`config.mk`:
```
export PLATFORM = ihp-sg13g2
export DESIGN_NAME = priority_encoder_8to3
export DESIGN_NICKNAME = d
export VERILOG_FILES = /design/src/rtl/priority_encoder_pkg.sv /design/src/rtl/penc_comb_8to3.sv /design/src/rtl/priority_encoder_8to3.sv
export SDC_FILE = /design/constraint.sdc
export NUM_CORES = 1
export LEC_CHECK = 0
export ABC_AREA = 0
export BUFFER_PORTS_ARGS = -buffer_cell sg13g2_buf_2
export CAP_MARGIN = 20
export CORE_AREA = 22 22 85 88
export DETAILED_ROUTE_END_ITERATION = 12
export DIE_AREA = 0 0 107 110
export RECOVER_POWER = 25
export SKIP_LAST_GASP = 1
export SLEW_MARGIN = 20
export SYNTH_ARGS = -nofsm -noshare
export SYNTH_HDL_FRONTEND = slang
export SYNTH_SLANG_ARGS = --single-unit
export TNS_END_PERCENT = 5
```
`constraint.sdc`:
```
create_clock -name clk -period 0.8 [get_ports clk]
set_input_delay 0.12 -clock clk [delete_from_list [all_inputs] [get_ports clk]]
set_output_delay 0.12 -clock clk [all_outputs]
set_load 0.05 [all_outputs]
```
`src/rtl/priority_encoder_pkg.sv`:
```
// priority_encoder_pkg: widths and types shared by the 8-to-3 priority encoder
package priority_encoder_pkg;
  localparam int IN_W = 8;
  localparam int OUT_W = 3;
  typedef logic [IN_W-1:0] req_t;
  typedef logic [OUT_W-1:0] idx_t;
endpackage

```
`src/rtl/penc_comb_8to3.sv`:
```
// penc_comb_8to3: combinational 8-to-3 priority logic, bit 7 wins
module penc_comb_8to3
  import priority_encoder_pkg::*;
(
  input  req_t in,
  output idx_t idx,
  output logic any
);
  always_comb begin
    idx = '0;
    for (int i = 0; i < IN_W; i++) idx = in[i] ? idx_t'(i) : idx;
    any = |in;
  end
endmodule

```
`src/rtl/priority_encoder_8to3.sv`:
```
// priority_encoder_8to3: registered 8-to-3 priority encoder, onehot port under PRIORITY_ENCODER_ONEHOT_EN
module priority_encoder_8to3
  import priority_encoder_pkg::*;
#(
  parameter idx_t ZERO_CODE = 3'b000
) (
  input  logic clk,
  input  logic rst,
  input  req_t in,
  output idx_t out,
  output logic valid
`ifdef PRIORITY_ENCODER_ONEHOT_EN
  ,
  output req_t onehot
`endif
);
  idx_t idx;
  logic any;
  penc_comb_8to3 u_comb (.in(in), .idx(idx), .any(any));
  always_ff @(posedge clk) begin
    out   <= rst ? '0 : any ? idx : ZERO_CODE;
    valid <= !rst && any;
  end
`ifdef PRIORITY_ENCODER_ONEHOT_EN
  always_ff @(posedge clk) onehot <= (rst || !any) ? '0 : req_t'(1) << idx;
`endif
endmodule

```
Word level (Yosys, flattened, before mapping):

Index checks and enable logic that the tools add are counted.

* multiplexer cells: 7
* bitwise logic cells: 1
* reduce and logical (&&, ||, !) cells: 4

Operators by type and width (count)
* $mux W3: 6
* $reduce_or A8 Y1: 1
* $reduce_or A2 Y1: 1
* $logic_and A1 B1 Y1: 1
* $logic_not A1 Y1: 1
* $mux W1: 1
* $not A1 Y1: 1

* register bits: 4
* output and inout port bits: 4
* input bits: 10

Longest topological paths before layout:

* word-level depth: 7
* mapped depth: 3
* mapped depth without buffers: 3

Cells and area by module:

Synthesis repeated with hierarchy kept, for this count alone.

* cells, all modules: 21
* area total of the unflattened synthesis: 355.6 µm²

By module, submodules not included
* priority_encoder_8to3: times used 1, cells an instance 9, area an instance 243.1 µm²
* penc_comb_8to3: times used 1, cells an instance 12, area an instance 112.5 µm²

Least setup slack after synthesis:

No wires, ideal clock.

* path type: input to register
* start: input in[4]
* end: register out[0]
* buffers on the path: 0
* path slack: 299 ps
* arrival: 366 ps
* setup time: 134 ps
* data required time: 666 ps
* stages: 3
* cell sequence: nor2_1 > and2_1 > a221oi_1

* word-level cells in the longest chain between the ends: 4

Ends and longest elaborated chain
* start, declared: RTL line priority_encoder_8to3.sv:9 `input req_t in,`
* $mux W3 (4 in series): RTL line penc_comb_8to3.sv:11 `for (int i = 0; i < IN_W; i++) idx = in[i] ? idx_t'(i) : idx;`
* end signal, assigned: RTL line priority_encoder_8to3.sv:21 `out <= rst ? '0 : any ? idx : ZERO_CODE;`
* end, declared: RTL line priority_encoder_8to3.sv:10 `output idx_t out,`

Several ways; a longest one is shown, not always the timed one.
A chain may end at the register's enable or synchronous reset.

Worst setup path in the final report:

* start: register out[2]
* end: output out[2]

No word-level cell between the ends.

==> run metrics <==
CP max FO=1; Worst-path clk slew=approximately 0.030 ns; final wirelength=about 870 um; Int Pwr=~0.38 mW; Clock H-tree levels=1; LEAKAGE=about 220 nW; Routed wire per std cell=23.0 um; CP max-delay cell=dfrbpq_1; distinct cell type count after synthesis=10; fin nets=50; RSZ-0062 raised after global routing=no; Finished Layout Cells=38; Worst VDD drop=between 0.002 and 0.003 V; setup TNS=0 ns; CTS tree=done; critical path depth in cells=1; Worst setup startpoint=out[2]$_SDFF_PP0_; I/O pins=14; Sink Count=4; syn avg cell area=18.0 um2; share of layout cells above drive strength 1=between 40 and 50%; crit path cell chain=buf_2; CP Capture Type=output port; Initial Utilization=8.44%; Final min period=0.570 ns; # port buffers=13; Clock Root Buffer=buf_2; CP Data Arrival Time=between 0.4 and 0.5 ns; Synth area leader=dfrbpq_1; synth top area cells=dfrbpq_1 57%, nor2_1 8.5%, a21oi_1 8.0%, nor4_2 6.4%, o21ai_1 5.3%; # placed instances=35; share of the synthesized area in the top cell type=57.4%; pins over their fanout limit=0; total power=0.466 mW; hold_sp=rst; die area=about 12000 um2; gpl congestion=about 0.54; FP Rows=17; yosys warns=1; via/cell ratio=about 4.9; post-route ant nets=0; crit start category=flip-flop; Iter 0 DRT Violations=7; Die Ht=110 um; Most used DFF post-synth=dfrbpq_1; Flop pwr share=between 60 and 70%; vias in the first global route=around 220; pre-CTS WS=approximately 0.12 ns; PD cells=around 900 nW/um2; Commonest cells post-synth=4 x dfrbpq_1, 4 x nor2_1, 3 x a21oi_1; Worst Setup Slack, final=0.230 ns; # setup viols final=0; hold crit path type=input port to flip-flop; largest net degree at the start of global routing=5; drt pass-1 iters=4; die width=roughly 110 um; Crit Path Class=flip-flop to output port; clock share of power=25.6%; total number of vias=~190; Core ar.=about 4000 um2; combinational power share=14.2%; first-pass GRT wire length=~1300 um; Tot GR Track Use=1.22%; DP Wirelength=773 um; area grow syn2layout=47.9%; tap cells=0; Tcrit/Tclk final=a little under three quarters; Gate Count Post-Synth=19; number of antenna diodes=0; Hold Violations, Final=0; crit path capture=out[2]; max cap viols=0; top cell family by delay on the critical path=flip-flops; initial antenna violation count=0; Placed Area=approximately 480 um2; Mapped Area=341 um2; f_max=about 1800 MHz; CP bufs+invs=1; WHS Path Cells=2; post-CTS setup buffer count=0; Clock Tree Buf Depth=2; Crit path largest cell delay=0.17 ns; worst-margin pin slew=approximately 0.17 ns; GRT overflow=0; Psw=roughly 0.09 mW; DRC violations left=0; Final Instance Area=~500 um2; Synth Register Bits=4; hold_buf cts=0; total CTS buffers=3; sequential fraction of the synthesis area=approximately 57%; switch share=19.4%; PostCTS Resize Cnt=0; Slew HR=93.4%; Slew Viols, Final=0; Worst EP required=between 0.6 and 0.7 ns; outcome=complete, no violations
==> layer usage <==
metal | global-route usage (%) | up-vias | wire, um
Metal2 | 1.76 | 85 | 243
Metal4 | 0 | 0 | 0
Metal3 | 2.96 | 0 | 629
Metal5 | 0 | - | 0
Metal1 | - | 103 | -
==> through the flow <==
stage | hold WS, ns | util [%]
floorplan | 0.173 | -
global placement | 0.260 | 11.9
detailed placement | 0.269 | 11.9
CTS | 0.125 | 12.6
global route | 0.127 | 12.5
finish | 0.125 | 12.5
==> power by group through the flow <==
stage	Combinational [mW]	Clock, mW	Sequential [mW]
after floorplan	0.0130	0	0.304
after global placement	0.0659	0	0.283
after detailed placement	0.0673	0	0.283
after CTS	0.0675	0.124	0.281
after global routing	0.0716	0.137	0.281
final	0.0662	0.119	0.281
==> layout make-up <==
| class | count | area [um2] |
|---|---|---|
| tie | 4 | 29.0 |
| multi-input combinational | 13 | 132 |
| sequential | 4 | 196 |
| clock buffer | 3 | 27.2 |
| inverter | 1 | 5.44 |
| timing repair buffer | 13 | 114 |
| fill | 316 | 3540 |
==> logic make-up (layout without fill, tap and decap cells) <==
logic type | Yosys count | in the layout | share of synthesized area, %
flops | 4 | 4 | 57.4
simple gates | 7 | 7 | 21.3
other cells | 1 | 4 | 2.13
buf+inv | 1 | 17 | 1.60
compound gates | 6 | 6 | 17.6
==> how the worst min path moves through the flow <==
stage                         to  slack [ns]
6_report       out[1]$_SDFF_PP0_        0.12
5_1_grt        out[1]$_SDFF_PP0_        0.13
4_1_cts        out[1]$_SDFF_PP0_        0.12
2_1_floorplan  out[1]$_SDFF_PP0_        0.17
3_3_place_gp       valid$_DFF_P_        0.26
3_5_place_dp       valid$_DFF_P_        0.27
==> registers in the layout (all words and copies together) (netlist names) <==
register  count
out           3
valid         1
==> layout by cell type (no fill, tap or decap) <==
cell type  netlist  routed
a21oi_1          3       3
a221oi_1         1       1
and2_1           1       1
buf_1            0       2
buf_2            0      14
dfrbpq_1         4       4
inv_1            1       1
nor2_1           4       4
nor2b_2          1       1
nor4_2           1       1
o21ai_1          2       2
tiehi            1       4
Power figures use the tool's default switching activity.
